This run uses the IHP SG13G2 PDK with a modified .lib file. The gates' delay, capacitance and power values were changed, so the results differ from those of the original IHP SG13G2. The other PDK files (.lef, .gds, wire RC) are unchanged.

--- config.mk ---
export PLATFORM = ihp-sg13g2
export DESIGN_NAME = dac_write_scheduler_flat
export DESIGN_NICKNAME = d
export VERILOG_FILES = /design/src/rtl/dac_write_scheduler_if.sv /design/src/rtl/dac_write_scheduler.sv /design/src/flat_wrapper.sv
export SDC_FILE = /design/constraint.sdc
export NUM_CORES = 1
export LEC_CHECK = 0
export BUFFER_PORTS_ARGS = -buffer_cell sg13g2_buf_1
export CAP_MARGIN = 10
export CORE_MARGIN = 20
export CORE_UTILIZATION = 40
export DETAILED_ROUTE_END_ITERATION = 10
export GPL_ROUTABILITY_DRIVEN = 0
export GPL_TIMING_DRIVEN = 0
export HOLD_SLACK_MARGIN = 0.06
export LIB_FILES = /design/modified/sg13g2_stdcell_typ_1p20V_25C.lib
export MAX_ROUTING_LAYER = Metal4
export PLACE_DENSITY_LB_ADDON = 0.25
export RECOVER_POWER = 100
export SLEW_MARGIN = 15
export SYNTH_ARGS = -nofsm -noshare
export SYNTH_HDL_FRONTEND = slang
export SYNTH_SLANG_ARGS = --single-unit
--- constraint.sdc ---
create_clock -name clk -period 2.65 [get_ports clk]
set_input_delay 0.265 -clock clk [delete_from_list [all_inputs] [get_ports clk]]
set_output_delay 0.265 -clock clk [all_outputs]
set_load 0.02 [all_outputs]
--- src/rtl/dac_write_scheduler_if.sv ---
// Host-side queue controls, FIFO status and DAC driver strobe for dac_write_scheduler.
interface dac_write_scheduler_if #(
  parameter int unsigned WIDTH      = 16,
  parameter int unsigned DEPTH_LOG2 = 4
);
  logic [WIDTH-1:0]    host_data;
  logic                host_wr;
  logic                flush;
  logic                full;
  logic                empty;
  logic [DEPTH_LOG2:0] level;
  logic                overflow;
  logic                busy;
  logic [WIDTH-1:0]    dac_din;
  logic                dac_wr_en;

  modport master (
    output host_data, host_wr, flush,
    input  full, empty, level, overflow, busy, dac_din, dac_wr_en
  );

  modport slave (
    input  host_data, host_wr, flush,
    output full, empty, level, overflow, busy, dac_din, dac_wr_en
  );
endinterface

--- src/rtl/dac_write_scheduler.sv ---
// Paced write queue: buffers host DAC words and strobes them to the serial driver
// no more often than once every SPACING cycles, so a frame is never interrupted.
module dac_write_scheduler #(
  parameter int unsigned WIDTH      = 16,
  parameter int unsigned DEPTH_LOG2 = 4,
  parameter int unsigned SPACING    = 40
) (
  input logic                  clk,
  input logic                  rst,
  dac_write_scheduler_if.slave bus
);

  localparam int unsigned DEPTH = 1 << DEPTH_LOG2;
  localparam int unsigned AW    = DEPTH_LOG2;
  localparam int unsigned LW    = DEPTH_LOG2 + 1;
  localparam int unsigned CNT_W = 16;

  typedef enum logic {
    S_IDLE,
    S_WAIT
  } state_t;

  logic [WIDTH-1:0] mem [DEPTH];
  logic [AW-1:0]    wptr;
  logic [AW-1:0]    rptr;
  logic [LW-1:0]    count;
  logic [CNT_W-1:0] gap;
  state_t           state;

  logic             full;
  logic             empty;
  logic             overflow;
  logic             busy;
  logic [WIDTH-1:0] dac_din;
  logic             dac_wr_en;

  logic             push_c;
  logic             pop_c;
  logic             avail_c;
  logic             gap_done_c;
  logic             drop_c;
  logic [LW-1:0]    count_next_c;
  state_t           state_next_c;

  // Flush wins over everything in its cycle: no push, no pop.
  always_comb begin
    push_c       = 1'b0;
    pop_c        = 1'b0;
    avail_c      = 1'b0;
    gap_done_c   = 1'b0;
    drop_c       = 1'b0;
    count_next_c = count;
    state_next_c = state;

    avail_c    = !empty && !bus.flush;
    gap_done_c = (gap == '0);
    push_c     = bus.host_wr && !full && !bus.flush;
    drop_c     = bus.host_wr && full && !bus.flush;
    pop_c      = avail_c && ((state == S_IDLE) || gap_done_c);

    if (bus.flush) begin
      count_next_c = '0;
    end else begin
      count_next_c = count + LW'(push_c) - LW'(pop_c);
    end

    case (state)
      S_IDLE:  if (avail_c) state_next_c = S_WAIT;
      S_WAIT:  if (gap_done_c && !avail_c) state_next_c = S_IDLE;
      default: state_next_c = S_IDLE;
    endcase
  end

  // Gap counter keeps running through a flush so spacing survives it.
  always_ff @(posedge clk) begin
    if (rst) begin
      state     <= S_IDLE;
      wptr      <= '0;
      rptr      <= '0;
      count     <= '0;
      gap       <= '0;
      full      <= 1'b0;
      empty     <= 1'b1;
      overflow  <= 1'b0;
      busy      <= 1'b0;
      dac_din   <= '0;
      dac_wr_en <= 1'b0;
    end else begin
      state     <= state_next_c;
      count     <= count_next_c;
      full      <= (count_next_c == LW'(DEPTH));
      empty     <= (count_next_c == '0);
      busy      <= (state_next_c != S_IDLE) || (count_next_c != '0);
      dac_wr_en <= pop_c;

      if (bus.flush) begin
        wptr <= '0;
        rptr <= '0;
      end else begin
        if (push_c) wptr <= wptr + AW'(1);
        if (pop_c)  rptr <= rptr + AW'(1);
      end

      if (pop_c) begin
        dac_din <= mem[rptr];
        gap     <= CNT_W'(SPACING - 1);
      end else if ((state == S_WAIT) && !gap_done_c) begin
        gap <= gap - CNT_W'(1);
      end

      if (drop_c) overflow <= 1'b1;
    end
  end

  always_ff @(posedge clk) begin
    if (push_c) mem[wptr] <= bus.host_data;
  end

  assign bus.full      = full;
  assign bus.empty     = empty;
  assign bus.level     = count;
  assign bus.overflow  = overflow;
  assign bus.busy      = busy;
  assign bus.dac_din   = dac_din;
  assign bus.dac_wr_en = dac_wr_en;

endmodule

--- src/flat_wrapper.sv ---
// flat-port wrapper written by rule: the top's interface ports become plain ports
module dac_write_scheduler_flat 
#(
  parameter int unsigned WIDTH      = 16,
  parameter int unsigned DEPTH_LOG2 = 4,
  parameter int unsigned SPACING    = 40
)
  (clk, rst, bus_host_data, bus_host_wr, bus_flush, bus_full, bus_empty, bus_level, bus_overflow, bus_busy, bus_dac_din, bus_dac_wr_en);
  dac_write_scheduler_if #(.WIDTH(WIDTH), .DEPTH_LOG2(DEPTH_LOG2)) bus_i ();
  input logic clk;
  input logic rst;
  input wire logic [$bits(bus_i.host_data)-1:0] bus_host_data;
  input wire logic [$bits(bus_i.host_wr)-1:0] bus_host_wr;
  input wire logic [$bits(bus_i.flush)-1:0] bus_flush;
  output wire logic [$bits(bus_i.full)-1:0] bus_full;
  output wire logic [$bits(bus_i.empty)-1:0] bus_empty;
  output wire logic [$bits(bus_i.level)-1:0] bus_level;
  output wire logic [$bits(bus_i.overflow)-1:0] bus_overflow;
  output wire logic [$bits(bus_i.busy)-1:0] bus_busy;
  output wire logic [$bits(bus_i.dac_din)-1:0] bus_dac_din;
  output wire logic [$bits(bus_i.dac_wr_en)-1:0] bus_dac_wr_en;
  assign bus_i.host_data = bus_host_data;
  assign bus_i.host_wr = bus_host_wr;
  assign bus_i.flush = bus_flush;
  assign bus_full = bus_i.full;
  assign bus_empty = bus_i.empty;
  assign bus_level = bus_i.level;
  assign bus_overflow = bus_i.overflow;
  assign bus_busy = bus_i.busy;
  assign bus_dac_din = bus_i.dac_din;
  assign bus_dac_wr_en = bus_i.dac_wr_en;
  dac_write_scheduler #(.WIDTH(WIDTH), .DEPTH_LOG2(DEPTH_LOG2), .SPACING(SPACING)) u_core (.clk(clk), .rst(rst), .bus(bus_i));
endmodule
--- ihp-sg13g2_excerpts/config.mk ---
# Excerpt of ihp-sg13g2/config.mk
# A value set with ?= is a default, which the design's own settings replace.
export DONT_USE_CELLS += \
sg13g2_lgcp_1 \
sg13g2_sighold \
sg13g2_slgcp_1 \
sg13g2_dfrbp_2
export IO_PLACER_V ?= Metal2
export IO_PLACER_H ?= Metal3
export CORE_MARGIN ?= 17.5
export PLACE_DENSITY ?= 0.65
export MIN_ROUTING_LAYER    ?= Metal2
export MAX_ROUTING_LAYER    ?= Metal5
--- ihp-sg13g2_excerpts/tech.lef ---
# Excerpt of ihp-sg13g2/lef/sg13g2_tech.lef
LAYER Metal2
  TYPE ROUTING ;
  DIRECTION VERTICAL ;
  PITCH 0.48 ;
  WIDTH 0.20 ;
END Metal2
LAYER Metal3
  TYPE ROUTING ;
  DIRECTION HORIZONTAL ;
  PITCH 0.42 ;
  WIDTH 0.20 ;
END Metal3
LAYER Metal4
  TYPE ROUTING ;
  DIRECTION VERTICAL ;
  PITCH 0.48 ;
  WIDTH 0.20 ;
END Metal4
LAYER Metal5
  TYPE ROUTING ;
  DIRECTION HORIZONTAL ;
  PITCH 0.42 ;
  WIDTH 0.20 ;
END Metal5
# Excerpt of ihp-sg13g2/lef/sg13g2_stdcell.lef
SITE CoreSite
  CLASS CORE ;
  SIZE 0.48 BY 3.78 ;
END CoreSite
--- ihp-sg13g2_excerpts/setRC.tcl ---
# Excerpt of ihp-sg13g2/setRC.tcl
# Resistance in kohm and capacitance in pF, per um of wire. Final timing uses extracted values instead.
set_layer_rc -layer Metal2 -resistance 2.53519E-03 -capacitance 1.69121E-04
set_layer_rc -layer Metal3 -resistance 1.54329E-03 -capacitance 1.82832E-04
set_layer_rc -layer Metal4 -resistance 6.31424E-04 -capacitance 1.66454E-04
set_layer_rc -layer Metal5 -resistance 6.84051E-04 -capacitance 8.57431E-05
set_wire_rc -signal -resistance 2.07259E-03 -capacitance 1.73072E-04
set_wire_rc -clock -resistance 2.48603E-03 -capacitance 1.44812E-04
--- ihp-sg13g2_excerpts/modified/cells.lib ---
/* modified .lib: these are not the original PDK's values */
/* An excerpt, not the whole library; the values are the modified ones that the flow read. Cells:
   for some kinds of gate, the type with the most total area after synthesis (run 1). It also covers
   part of the worst setup path after synthesis (run 1). Delay tables are given for some arcs of
   that path, cut to the rows and columns near its slews and loads. Where several tables fit an
   arc's edges, the slowest sets its delay; tables that set no delay on this path are left out.
   Further tables are examples, with their first few index points only. Other cells, attributes and
   tables are omitted. */
/* /design/modified/sg13g2_stdcell_typ_1p20V_25C.lib (modified) */
library (sg13g2_stdcell_typ_1p20V_25C) {
  delay_model : table_lookup;
  capacitive_load_unit (1,pf);
  leakage_power_unit : "1pW";
  time_unit : "1ns";
  voltage_unit : "1V";
  nom_voltage : 1.2;
  power_lut_template (POWER_7x7ds1) {
    variable_1 : input_transition_time;
    variable_2 : total_output_net_capacitance;
  }
  lu_table_template (TIMING_DELAY_7x7ds1) {
    variable_1 : input_net_transition;
    variable_2 : total_output_net_capacitance;
  }
  power_lut_template (passive_POWER_7x1ds1) {
    variable_1 : input_transition_time;
  }
  cell (sg13g2_a21oi_1) {
    area : 9.072;
    cell_leakage_power : 208.348;
    pin (Y) {
      direction : "output";
      function : "!((A1*A2)+B1)";
      timing () {
        related_pin : "A1";
        timing_sense : negative_unate;
        timing_type : combinational;
        cell_fall (TIMING_DELAY_7x7ds1) {
          index_1 ("0.0186, 0.0966, 0.174");
          index_2 ("0.001, 0.0234, 0.039");
          values ( \
            "0.0552821, 0.187988, 0.277624", \
            "0.0960856, 0.246802, 0.337247", \
            "0.121613, 0.29853, 0.394008" \
          );
        }
      }
    }
    pin (A1) {
      direction : "input";
      capacitance : 0.00367698;
      rise_capacitance : 0.00364282;
      fall_capacitance : 0.00371114;
    }
    pin (A2) {
      direction : "input";
      capacitance : 0.00372038;
      rise_capacitance : 0.0037769;
      fall_capacitance : 0.00366386;
    }
    pin (B1) {
      direction : "input";
      capacitance : 0.00351151;
      rise_capacitance : 0.00359754;
      fall_capacitance : 0.0034255;
    }
  }
  cell (sg13g2_and3_1) {
    area : 12.7008;
    cell_leakage_power : 209.727;
    pin (X) {
      direction : "output";
      function : "(A*B*C)";
      timing () {
        related_pin : "A";
        timing_sense : positive_unate;
        timing_type : combinational;
        cell_rise (TIMING_DELAY_7x7ds1) {
          index_1 ("0.0186, 0.0966");
          index_2 ("0.001, 0.0234, 0.039");
          values ( \
            "0.154629, 0.284674, 0.36029", \
            "0.209324, 0.340247, 0.416359" \
          );
        }
      }
    }
    pin (A) {
      direction : "input";
      capacitance : 0.00281465;
      rise_capacitance : 0.00280675;
      fall_capacitance : 0.00282254;
    }
    pin (B) {
      direction : "input";
      capacitance : 0.002791;
      rise_capacitance : 0.00283775;
      fall_capacitance : 0.00274424;
    }
    pin (C) {
      direction : "input";
      capacitance : 0.00279995;
      rise_capacitance : 0.00286004;
      fall_capacitance : 0.00273987;
    }
  }
  cell (sg13g2_buf_1) {
    area : 7.2576;
    cell_leakage_power : 122.452;
    pin (X) {
      direction : "output";
      function : "A";
      timing () {
        related_pin : "A";
        timing_sense : positive_unate;
        timing_type : combinational;
        cell_rise (TIMING_DELAY_7x7ds1) {
          index_1 ("0.0186, 0.0966, 0.174, 0.3294, 0.6408");
          index_2 ("0.039, 0.0648, 0.108");
          values ( \
            "0.195436, 0.283907, 0.431692", \
            "0.237236, 0.325569, 0.47358", \
            "0.263642, 0.352123, 0.499936", \
            "0.302809, 0.39089, 0.53853", \
            "0.359304, 0.447274, 0.594364" \
          );
        }
      }
      internal_power () {
        related_pin : "A";
        rise_power (POWER_7x7ds1) {
          index_1 ("0.0186, 0.0966");
          index_2 ("0.001, 0.0234, 0.039");
          values ( \
            "0.00485726, 0.00520576, 0.00519681", \
            "0.00462659, 0.00491224, 0.00497752" \
          );
        }
      }
    }
    pin (A) {
      direction : "input";
      capacitance : 0.00212759;
      rise_capacitance : 0.00215517;
      fall_capacitance : 0.00210001;
    }
  }
  cell (sg13g2_dfrbpq_1) {
    area : 48.9888;
    cell_leakage_power : 975.086;
    pin (Q) {
      direction : "output";
      function : "IQ";
      timing () {
        related_pin : "CLK";
        timing_sense : non_unate;
        timing_type : rising_edge;
        cell_rise (TIMING_DELAY_7x7ds1) {
          index_1 ("0.0186, 0.0966");
          index_2 ("0.001, 0.0234");
          values ( \
            "0.215711, 0.305747", \
            "0.267559, 0.358389" \
          );
        }
      }
    }
    pin (CLK) {
      direction : "input";
      capacitance : 0.00285277;
      rise_capacitance : 0.00305843;
      fall_capacitance : 0.00261283;
      internal_power () {
        rise_power (passive_POWER_7x1ds1) {
          index_1 ("0.0186, 0.0966, 0.174");
          values ( \
            "0.0110468, 0.0106605, 0.0106869" \
          );
        }
      }
    }
    pin (D) {
      direction : "input";
      capacitance : 0.00146221;
      rise_capacitance : 0.00145182;
      fall_capacitance : 0.00147261;
    }
    pin (RESET_B) {
      direction : "input";
      capacitance : 0.00523926;
      rise_capacitance : 0.00524949;
      fall_capacitance : 0.00523073;
    }
    ff (IQ,IQN) {
      clear : "RESET_B'";
      clocked_on : "CLK";
      next_state : "D";
    }
  }
  cell (sg13g2_inv_1) {
    area : 5.4432;
    cell_leakage_power : 59.223;
    pin (Y) {
      direction : "output";
      function : "!(A)";
      timing () {
        related_pin : "A";
        timing_sense : negative_unate;
        timing_type : combinational;
        cell_rise (TIMING_DELAY_7x7ds1) {
          index_1 ("0.0186, 0.0966");
          index_2 ("0.001, 0.0234");
          values ( \
            "0.0248833, 0.102725", \
            "0.0481984, 0.154129" \
          );
        }
      }
    }
    pin (A) {
      direction : "input";
      capacitance : 0.00235131;
      rise_capacitance : 0.00239374;
      fall_capacitance : 0.00230888;
    }
  }
  cell (sg13g2_mux2_1) {
    area : 18.144;
    cell_leakage_power : 460.654;
    pin (X) {
      direction : "output";
      function : "(!S*A0)+(S*A1)";
      internal_power () {
        related_pin : "S";
        rise_power (POWER_7x7ds1) {
          index_1 ("0.0186, 0.0966, 0.174");
          index_2 ("0.001, 0.0234");
          values ( \
            "0.00580913, 0.00605272", \
            "0.00575068, 0.00598191", \
            "0.00573071, 0.00591663" \
          );
        }
      }
    }
    pin (A0) {
      direction : "input";
      capacitance : 0.00305861;
      rise_capacitance : 0.00310531;
      fall_capacitance : 0.00301189;
    }
    pin (A1) {
      direction : "input";
      capacitance : 0.00317307;
      rise_capacitance : 0.00321959;
      fall_capacitance : 0.00312655;
    }
    pin (S) {
      direction : "input";
      capacitance : 0.00555534;
      rise_capacitance : 0.00560625;
      fall_capacitance : 0.00550443;
    }
  }
  cell (sg13g2_mux4_1) {
    area : 38.1024;
    pin (X) {
      direction : "output";
      function : "(A0*(!S0*!S1))+(A1*(S0*!S1))+(A2*(!S0*S1))+(A3*(S0*S1))";
      timing () {
        related_pin : "S0";
        timing_sense : negative_unate;
        timing_type : combinational;
        when : "(A2 * !A3 * S1)";
        cell_fall (TIMING_DELAY_7x7ds1) {
          index_1 ("0.3294, 0.6408, 1.263");
          index_2 ("0.001, 0.0234");
          values ( \
            "0.504642, 0.641532", \
            "0.599027, 0.736374", \
            "0.73608, 0.874339" \
          );
        }
      }
    }
    pin (A0) {
      direction : "input";
      capacitance : 0.00306064;
      rise_capacitance : 0.00310847;
      fall_capacitance : 0.00301281;
    }
    pin (A1) {
      direction : "input";
      capacitance : 0.00303571;
      rise_capacitance : 0.00308061;
      fall_capacitance : 0.00299083;
    }
    pin (A2) {
      direction : "input";
      capacitance : 0.00305916;
      rise_capacitance : 0.00310508;
      fall_capacitance : 0.00301323;
    }
    pin (A3) {
      direction : "input";
      capacitance : 0.00312709;
      rise_capacitance : 0.00317173;
      fall_capacitance : 0.00308244;
    }
    pin (S0) {
      direction : "input";
      capacitance : 0.00907366;
      rise_capacitance : 0.0108137;
      fall_capacitance : 0.00733359;
    }
    pin (S1) {
      direction : "input";
      capacitance : 0.00551985;
      rise_capacitance : 0.00558063;
      fall_capacitance : 0.00545908;
    }
  }
  cell (sg13g2_nand2_1) {
    area : 7.2576;
    cell_leakage_power : 97.4947;
    pin (Y) {
      direction : "output";
      function : "!(A*B)";
      timing () {
        related_pin : "B";
        timing_sense : negative_unate;
        timing_type : combinational;
        cell_rise (TIMING_DELAY_7x7ds1) {
          index_1 ("0.0186, 0.0966, 0.174");
          index_2 ("0.001, 0.0234");
          values ( \
            "0.0399834, 0.136258", \
            "0.0788773, 0.201544", \
            "0.0995662, 0.253831" \
          );
        }
      }
    }
    pin (A) {
      direction : "input";
      capacitance : 0.00271277;
      rise_capacitance : 0.00275198;
      fall_capacitance : 0.00267357;
    }
    pin (B) {
      direction : "input";
      capacitance : 0.00279943;
      rise_capacitance : 0.00291027;
      fall_capacitance : 0.00268859;
    }
  }
  cell (sg13g2_nor2_1) {
    area : 7.2576;
    cell_leakage_power : 80.4358;
    pin (Y) {
      direction : "output";
      function : "!(A+B)";
      timing () {
        related_pin : "A";
        timing_sense : negative_unate;
        timing_type : combinational;
        cell_rise (TIMING_DELAY_7x7ds1) {
          index_1 ("0.0186, 0.0966, 0.174");
          index_2 ("0.001, 0.0234");
          values ( \
            "0.0494985, 0.204042", \
            "0.0774205, 0.240767", \
            "0.0925922, 0.272811" \
          );
        }
      }
    }
    pin (A) {
      direction : "input";
      capacitance : 0.00349678;
      rise_capacitance : 0.00346401;
      fall_capacitance : 0.00352956;
    }
    pin (B) {
      direction : "input";
      capacitance : 0.00335692;
      rise_capacitance : 0.00344169;
      fall_capacitance : 0.00327214;
    }
  }
  cell (sg13g2_o21ai_1) {
    area : 9.072;
    cell_leakage_power : 216.554;
    pin (Y) {
      direction : "output";
      function : "!((A1+A2)*B1)";
      timing () {
        related_pin : "A1";
        timing_sense : negative_unate;
        timing_type : combinational;
        cell_rise (TIMING_DELAY_7x7ds1) {
          index_1 ("0.0186, 0.0966, 0.174");
          index_2 ("0.001, 0.0234");
          values ( \
            "0.082215, 0.275061", \
            "0.117278, 0.314919", \
            "0.140077, 0.349031" \
          );
        }
      }
    }
    pin (A1) {
      direction : "input";
      capacitance : 0.00279839;
      rise_capacitance : 0.00287527;
      fall_capacitance : 0.0027215;
    }
    pin (A2) {
      direction : "input";
      capacitance : 0.0027727;
      rise_capacitance : 0.00292786;
      fall_capacitance : 0.00261754;
    }
    pin (B1) {
      direction : "input";
      capacitance : 0.00266399;
      rise_capacitance : 0.00273868;
      fall_capacitance : 0.0025893;
    }
  }
  cell (sg13g2_or3_1) {
    area : 12.7008;
    cell_leakage_power : 151.185;
    pin (X) {
      direction : "output";
      function : "(A+B+C)";
      timing () {
        related_pin : "A";
        timing_sense : positive_unate;
        timing_type : combinational;
        cell_rise (TIMING_DELAY_7x7ds1) {
          index_1 ("0.0186, 0.0966");
          index_2 ("0.001, 0.0234, 0.039");
          values ( \
            "0.1091, 0.223413, 0.297283", \
            "0.178197, 0.293176, 0.366978" \
          );
        }
      }
    }
    pin (A) {
      direction : "input";
      capacitance : 0.00212727;
      rise_capacitance : 0.00213594;
      fall_capacitance : 0.0021186;
    }
    pin (B) {
      direction : "input";
      capacitance : 0.00207266;
      rise_capacitance : 0.00210279;
      fall_capacitance : 0.00204252;
    }
    pin (C) {
      direction : "input";
      capacitance : 0.00197053;
      rise_capacitance : 0.0020495;
      fall_capacitance : 0.00189156;
    }
  }
  cell (sg13g2_tiehi) {
    area : 7.2576;
    cell_leakage_power : 108.003;
    pin (L_HI) {
      direction : "output";
      function : "1";
    }
  }
  cell (sg13g2_xnor2_1) {
    area : 14.5152;
    cell_leakage_power : 223.982;
    pin (Y) {
      direction : "output";
      function : "!(A^B)";
      timing () {
        related_pin : "A";
        timing_sense : non_unate;
        timing_type : combinational;
        cell_rise (TIMING_DELAY_7x7ds1) {
          index_1 ("0.0186, 0.0966");
          index_2 ("0.001, 0.0234, 0.039");
          values ( \
            "0.0864898, 0.2964, 0.439392", \
            "0.130281, 0.347547, 0.491118" \
          );
        }
      }
    }
    pin (A) {
      direction : "input";
      capacitance : 0.00539692;
      rise_capacitance : 0.00542878;
      fall_capacitance : 0.00536506;
    }
    pin (B) {
      direction : "input";
      capacitance : 0.00488478;
      rise_capacitance : 0.00490523;
      fall_capacitance : 0.00486433;
    }
  }
}
(results with the modified .lib)
==> The excerpt's cells in the synthesized netlist (run 1) <==
{ "synth_cell_usage": {"columns": ["lib_cell", "n", "area_um2"], "rows": [
  ["dfrbpq_1", 307, 15039.6],
  ["mux2_1", 260, 4717.4],
  ["mux4_1", 80, 3048.2],
  ["buf_1", 62, 450.0],
  ["nand2_1", 50, 362.9],
  ["a21oi_1", 28, 254.0],
  ["nor2_1", 35, 254.0],
  ["xnor2_1", 10, 145.2],
  ["o21ai_1", 8, 72.6],
  ["or3_1", 5, 63.5],
  ["inv_1", 7, 38.1],
  ["and3_1", 2, 25.4],
  ["tiehi", 1, 7.3],
  ["other types (20)", 124, 1422.5],
  ["all cells", 979, 25900.5]
]} }

==> Cell delays on the worst setup path before layout (run 1) <==
OpenSTA, ideal clock, no wires.
{ "synth_launch": {"kind": "reg2reg", "launch_clk_at_ns": 0.0000} }
{ "synth_arcs": {"columns": ["lib_cell", "arc", "edges", "input_slew_ns", "fanout", "load_pF", "arc_delay_ns", "out_arrival_ns"], "rows": [
  ["dfrbpq_1", "CLK to Q", "rise to rise", 0.0000, 1, 0.0022, 0.2080, 0.2080],
  ["buf_1", "A to X", "rise to rise", 0.0298, 8, 0.0778, 0.3345, 0.5425],
  ["buf_1", "A to X", "rise to rise", 0.3978, 10, 0.1029, 0.5334, 1.0759],
  ["mux4_1", "S0 to X", "rise to fall", 0.5232, 1, 0.0027, 0.5737, 1.6496],
  ["nand2_1", "B to Y", "fall to rise", 0.0831, 1, 0.0036, 0.0861, 1.7358],
  ["a21oi_1", "A1 to Y", "rise to fall", 0.0621, 1, 0.0015, 0.0811, 1.8168]
]} }
{ "synth_path_end": {"arrival_ns": 1.8168, "t_required_ns": 2.4593, "slack_ns": 0.6425} }

(results with the modified .lib)
==> results of run 1 <==
==> flip-flops by register name (all words and copies together) (netlist names) <==
signal	cells
u_core.mem	256
u_core.bus.dac_din	16
u_core.gap	16
u_core.bus.level	5
u_core.rptr	4
u_core.wptr	4
u_core.bus.busy	1
u_core.bus.dac_wr_en	1
u_core.bus.empty	1
u_core.bus.full	1
u_core.bus.overflow	1
u_core.state	1
==> worst reg2reg max path: stages, from the launching register on <==
cell and delay (ns):
dfrbpq_1 0.29, nor2b_2 0.16, nor2b_1 0.24, nand2_2 0.22
nor4_1 0.35, buf_2 0.33, buf_4 0.22, buf_2 0.22
mux2_1 0.35
==> cells in the mapped netlist (8+ instances only) <==
library cell	number	area share (%)
a21oi_1	28	0.98
buf_1	62	1.7
buf_2	26	0.91
buf_4	19	1.1
dfrbpq_1	307	58
mux2_1	260	18
mux4_1	80	12
nand2_1	50	1.4
nand3_1	12	0.42
nor2_1	35	0.98
nor2b_1	8	0.28
nor3_1	10	0.35
o21ai_1	8	0.28
xnor2_1	10	0.56
xor2_1	9	0.50
==> cells by family (layout without fill, tap and decap cells) <==
family	Yosys count	count (layout)	synth area share (%)
AOI/OAI and AO/OA	42	42	1.56
xor gates and xnor gates	19	19	1.06
buffers and inverters	117	257	4.13
DFF	307	307	58.1
muxes	340	340	30.0
other	1	307	0.0280
and+or+nand+nor	153	153	5.17
==> layout make-up <==
class / instances / area [µm²]
Fill cell: 3415 / 32400
Clock buffer: 50 / 2070
Sequential cell: 307 / 15000
Multi-Input combinational cell: 554 / 9800
Timing Repair Buffer: 91 / 744
Buffer: 109 / 1040
Inverter: 7 / 38.1
Tie cell: 307 / 2230
==> how the worst max path moves through the flow <==
stage,startpoint,end
after floorplan,u_core.rptr[3],u_core.bus.dac_din[6]
after global placement,u_core.rptr[1],u_core.bus.dac_din[14]
after detailed placement,u_core.rptr[0],u_core.bus.dac_din[8]
after CTS,u_core.gap[5],u_core.bus.dac_din[8]
after global routing,u_core.bus.full,u_core.mem[12][8]
final,u_core.bus.full,u_core.mem[12][11]
==> cell usage in the layout (no fill, tap or decap), drive strengths merged, types with 9 or more instances in the layout <==
cell / Yosys / layout
a21oi: 29 / 29
buf: 110 / 250
dfrbpq: 307 / 307
mux2: 260 / 260
mux4: 80 / 80
nand2: 51 / 51
nand3: 12 / 12
nor2: 35 / 35
nor3: 11 / 11
tiehi: 1 / 307
xnor2: 10 / 10
xor2: 9 / 9
==> where the power goes <==
group	internal, mW	switching [mW]	total [mW]
clock	2.11	1.35	3.46
combinational	0.185	0.275	0.461
sequential	6.51	0.0659	6.57
==> stage by stage <==
stage                     setup slack, ns  hold WS, ns  cell area, µm²  std cells  utilization (%)
after global routing              -0.0195        0.187           31000       1425             48.9
after global placement             0.0303        0.398           28300       1312             44.7
final                               0.102        0.188           31000       1425             48.9
after detailed placement           -0.842        0.417           28800       1374             45.4
after floorplan                     0.642        0.407           28100       1285                -
after CTS                          0.0142        0.152           30900       1425             48.8
==> timing repair <==
action / 4_1_cts / 5_1_grt
setup endpoints to repair: 53 / 147
resized for setup: 23 / 12
setup buffers: 1 / 1
pin swaps: 3 / 2
==> per-layer routing <==
metal / up-vias / part of all wire (%)
Metal1: 4452 / -
Metal2: 3759 / 51
Metal3: 81 / 49
Metal4: 0 / 0.63
Metal5: - / 0
==> run summary, run 1 <==
Critical-path cell list: nor2b_2 -> nor2b_1 -> nand2_2 -> nor4_1 -> buf_2 -> buf_4 -> buf_2 -> mux2_1
Metal4 wire len: 291 µm
Worst reg2reg startpoint: u_core.bus.full
DRT Pass-1 Iters: 4
WS Path Type: reg2reg
Largest net degree at the start of global routing: 9
Metal2 Usage GRT: 16.3%
Min Clock Period, post-route: 2.55 ns
Unrepaired setup endpoints after global routing: yes
Chip Width: 294 µm
Metal3 Usage GRT: 12.5%
CTS H-tree depth: 3
Crit. path cell count: 8
Crit-path leading delay family: simple AND/OR/NAND/NOR gates
WL/cell: 32.6 µm
Max cap viols: 0
Fin crit share: 96.1%
Synthesis-stage register bit count: 307
Area Overhead vs Synth: 19.5%
Worst-skew pair later-pin latency: 0.40 ns
IO Pins: 46
PnR Total Power: 10.5 mW
Power Density: 339 nW/µm²
# clock sinks: 307
TritonCTS clock tree: built
Yosys cell types: 33
Wire length on Metal2: 23.6 mm
Most common cell on crit path: buf_2
Share of cells above drive strength 1: 8.84%
Die area: 86,700 µm²
Worst r2r path cells: 8
Routed wl Metal3: 22.6 mm
Clock Tree Root: buf_8
Clock skew: 0.00780 ns
YS warnings: 1
Crit path buf inv count: 3
Critical path data required time: 2.86 ns
Initial Util: 40.9%
Kind of end point of the critical path: flip-flop
Slowest CP cell: nor4_1
TritonCTS Buffers: 48
Antenna diode count: 0
Post-Syn Area: 25,900 µm²
Drt via density: 5.82
Ys flop type: dfrbpq_1
Global-route wire length before repair: 69.6 mm
Hold depth: 3
Max-fanout violation count: 0
Max Slew Vio Count: 0
Worst Hold Class: in2reg
Static leakage: 4060 nW
PortBufs: 27
Post-DP HPWL: 36.2 mm
Grt peak-use layer: Metal2
Clk slew on worst S/H paths: 0.03 ns
Cell count after synthesis: 979
Syn avg cell area: 26.5 µm²
Final Hold Vio Count: 0
Max incr delay on CP: 0.35 ns
Relative max-transition margin: 76.2%
Post-CTS Hold Fix Bufs: 0
Critical R2R Capture: u_core.mem[12][11]
Max Buffers Root-to-Sink: 3
Worst-path maximum fanout: 8
Nets: 1,445
Vias in the first global route: 9,397
Startpoint types: flip-flop
Grt total ovfl: 0
Reg2reg setup slack: 0.10 ns
Drt drc: 0
WL final: 46.5 mm
Setup TNS: 0 ns
End of the worst hold path: u_core.bus.overflow
Overall routing resource usage: 9.83%
Die Y: 294 µm
Finish-stage setup viols: 0
Well-Tap Cells: 0
Max Fclk: 393 MHz
Tightest Pin Transition: 0.598 ns
Post-synthesis sequential area ratio: 58.1%
Worst path arrival time: 2.76 ns
Routed vias: 8,292
Maximum VDD drop: 5280 µV
Rows: 66
GRT Metal4 Usage: 0%
Core Area: 63,300 µm²
Initial antenna violation count: 0
Status: completed
First-iteration detailed-routing DRC count: 228
Routed Antenna Nets: 0
Hold_sp: bus_host_wr
Note: power is estimated with default switching activity, not from simulation.
==> run 2: changes to the inputs <==
--- a/config.mk
+++ b/config.mk
@@ -17,6 +17,7 @@
 export MAX_ROUTING_LAYER = Metal4
 export PLACE_DENSITY_LB_ADDON = 0.25
 export RECOVER_POWER = 100
+export REMOVE_ABC_BUFFERS = 1
 export SLEW_MARGIN = 15
 export SYNTH_ARGS = -nofsm -noshare
 export SYNTH_HDL_FRONTEND = slang
(results with the modified .lib)
==> run 2 against run 1 <==
Effect of this change:
- utilization down 0.60 points
- clock skew up 0.0025 ns
- wire length up 3.5%
- sequential share of layout area up 0.61 points
==> run summary, run 2 (synthesis results as in run 1) <==
Initial Util: 40.9% (unchanged)
Nets: 1,413 (-2.2%)
Reg2reg setup slack: 0.14 ns (+0.04 ns)
Worst Hold Class: in2reg
# fillers: 3,423 (+0.23%)
Final instance area: 30,600 µm² (-1.2%)
Min Clock Period, post-route: 2.51 ns (-0.0381 ns)
Multi-input logic area: 9850 µm² (+0.44%)
Metal3 Usage GRT: 12.4% (-0.071 points)
Setup TNS: 0 ns (unchanged)
Fin crit share: 94.7% (-1.4 points)
Max Buffers Root-to-Sink: 3 (unchanged)
Well-Tap Cells: 0 (unchanged)
DRT Pass-1 Iters: 4 (unchanged)
Grt total ovfl: 0 (unchanged)
Critical path data required time: 2.88 ns (+0.02 ns)
Worst r2r path cells: 7 (-1)
Drt drc: 0 (unchanged)
Share of cells above drive strength 1: 7.97% (-0.87 points)
Largest Register: u_core.mem
Max Slew Vio Count: 0 (unchanged)
Area Overhead vs Synth: 18.1%
Worst path arrival time: 2.74 ns (-0.02 ns)
Unrepaired setup endpoints after global routing: yes
Max Fclk: 398 MHz (+1.5%)
Power Density: 342 nW/µm² (+0.89%)
Max cap viols: 0 (unchanged)
Global-route wire length before repair: 70.7 mm (+1.6%)
Commonest cells after routing, fill and taps aside: 307 x tiehi, 306 x dfrbpq_1, 260 x mux2_1
Routed Antenna Nets: 0 (unchanged)
Worst-path maximum fanout: 8 (unchanged)
Chip Width: 294 µm (unchanged)
Rows: 66 (unchanged)
Storage element area: 15,000 µm² (about the same)
Post-DP HPWL: 33.9 mm (-6.2%)
Clock Tree Root: buf_8
Grt peak-use layer: Metal2
Top Registers: u_core.mem: 256 flops, u_core.bus.dac_din: 16 flops, u_core.gap: 16 flops
Final Hold Vio Count: 0 (unchanged)
TritonCTS Buffers: 48 (unchanged)
Kind of end point of the critical path: flip-flop
Metal2 Usage GRT: 17.3% (+0.97 points)
Startpoint types: flip-flop
Max FFs per register: 256 (unchanged)
Post-route core utilization: 48.3% (-0.60 points)
WL final: 48.1 mm (+3.5%)
GRT Metal4 Usage: 0.164% (+0.16 points)
CTS H-tree depth: 3 (unchanged)
Critical R2R Capture: u_core.mem[3][0]
Initial antenna violation count: 0 (unchanged)
WL/cell: 34.6 µm (+5.9%)
Worst reg2reg startpoint: u_core.bus.full
Drt via density: 5.88 (+1.1%)
End of the worst hold path: u_core.bus.overflow
Hold depth: 3 (unchanged)
Max-fanout violation count: 0 (unchanged)
Finish-stage setup viols: 0 (unchanged)
Hold_sp: bus_host_wr
Antenna diode count: 0 (unchanged)
Status: completed
Static leakage: 4100 nW (+1.0%)
Largest net degree at the start of global routing: 9 (unchanged)
Core Area: 63,300 µm² (unchanged)
Clk slew on worst S/H paths: 0.03 ns (about the same)
Post-Place Cell Area: 28,300 µm² (-1.7%)
Overall routing resource usage: 10.2% (+0.32 points)
Tightest Pin Transition: 0.512 ns (-0.0861 ns)
Clock skew: 0.0103 ns (+0.00251 ns)
# clock sinks: 307 (unchanged)
Die Y: 294 µm (unchanged)
TritonCTS clock tree: built
Vias in the first global route: 8,925 (-5.0%)
Most common cell after layout, fill and taps aside: tiehi
Worst-skew pair later-pin latency: 0.41 ns (about the same)
PortBufs: 45 (+67%)
IO Pins: 46 (unchanged)
Routed vias: 8,196 (-1.2%)
Die area: 86,700 µm² (unchanged)
First-iteration detailed-routing DRC count: 355 (+56%)
Maximum VDD drop: 3840 µV (-27%)
Relative max-transition margin: 79.6% (+3.4 points)
WS Path Type: reg2reg
## run 2: cell types whose count changed in the layout (fill, tap and decap cells not counted), sizes merged
cell / change
buf: -32
## run 2: layout make-up
cell class / count / area share (%)
repair buffers: 168 / 4.44
flip-flops and latches: 307 / 49.2
tie cells: 307 / 7.28
multi-input cells: 554 / 32.2
clock buffers: 50 / 6.77
inverters: 7 / 0.125
## run 2: critical path: stages (launching register included)
cell,delay [ns]
dfrbpq_1,0.28
nor2b_1,0.23
nand2b_1,0.33
nor3_2,0.28
nand3_1,0.24
buf_2,0.33
buf_2,0.32
mux2_1,0.31
## run 2: per-layer routing
metal / share of wire, % / routed length [µm]
Metal5: 0 / 0
Metal4: 2.8 / 1340
Metal3: 46 / 22400
Metal2: 51 / 24400
## run 2: worst max path at each step
| stage | from | to | depth (start not counted) |
|---|---|---|---|
| after floorplan | u_core.rptr[0] | u_core.bus.dac_din[0] | 4 |
| after global routing | u_core.bus.full | u_core.mem[2][7] | 7 |
| final | u_core.bus.full | u_core.mem[3][0] | 7 |
| after detailed placement | u_core.rptr[0] | u_core.bus.dac_din[5] | 7 |
| after CTS | u_core.bus.full | u_core.mem[2][1] | 7 |
| after global placement | u_core.rptr[0] | u_core.bus.dac_din[5] | 4 |
## run 2: timing repair
| action | CTS | global route |
|---|---|---|
| pin swaps | 3 | 2 |
| cloned | 0 | 0 |
| hold buffers | 0 | 0 |
| setup endpoints to repair | 99 | 163 |
| resized for setup | 39 | 28 |
| setup buffers | 4 | 3 |
## run 2: power breakdown
| group | switching [mW] | total [mW] | internal, mW |
|---|---|---|---|
| combinational | 0.245 | 0.424 | 0.179 |
| sequential | 0.0695 | 6.58 | 6.51 |
| clock | 1.35 | 3.46 | 2.11 |
## run 2: metrics by stage
step	cells	setup slack, ns	hold WS [ns]	power, mW
detailed placement	1337	-0.613	0.403	7.06
global placement	1220	-3.84	0.392	7.06
global route	1393	-0.0578	0.140	10.7
finish	1393	0.140	0.173	10.5
CTS	1391	-0.234	0.141	10.5
floorplan	1175	-2.20	0.339	6.92
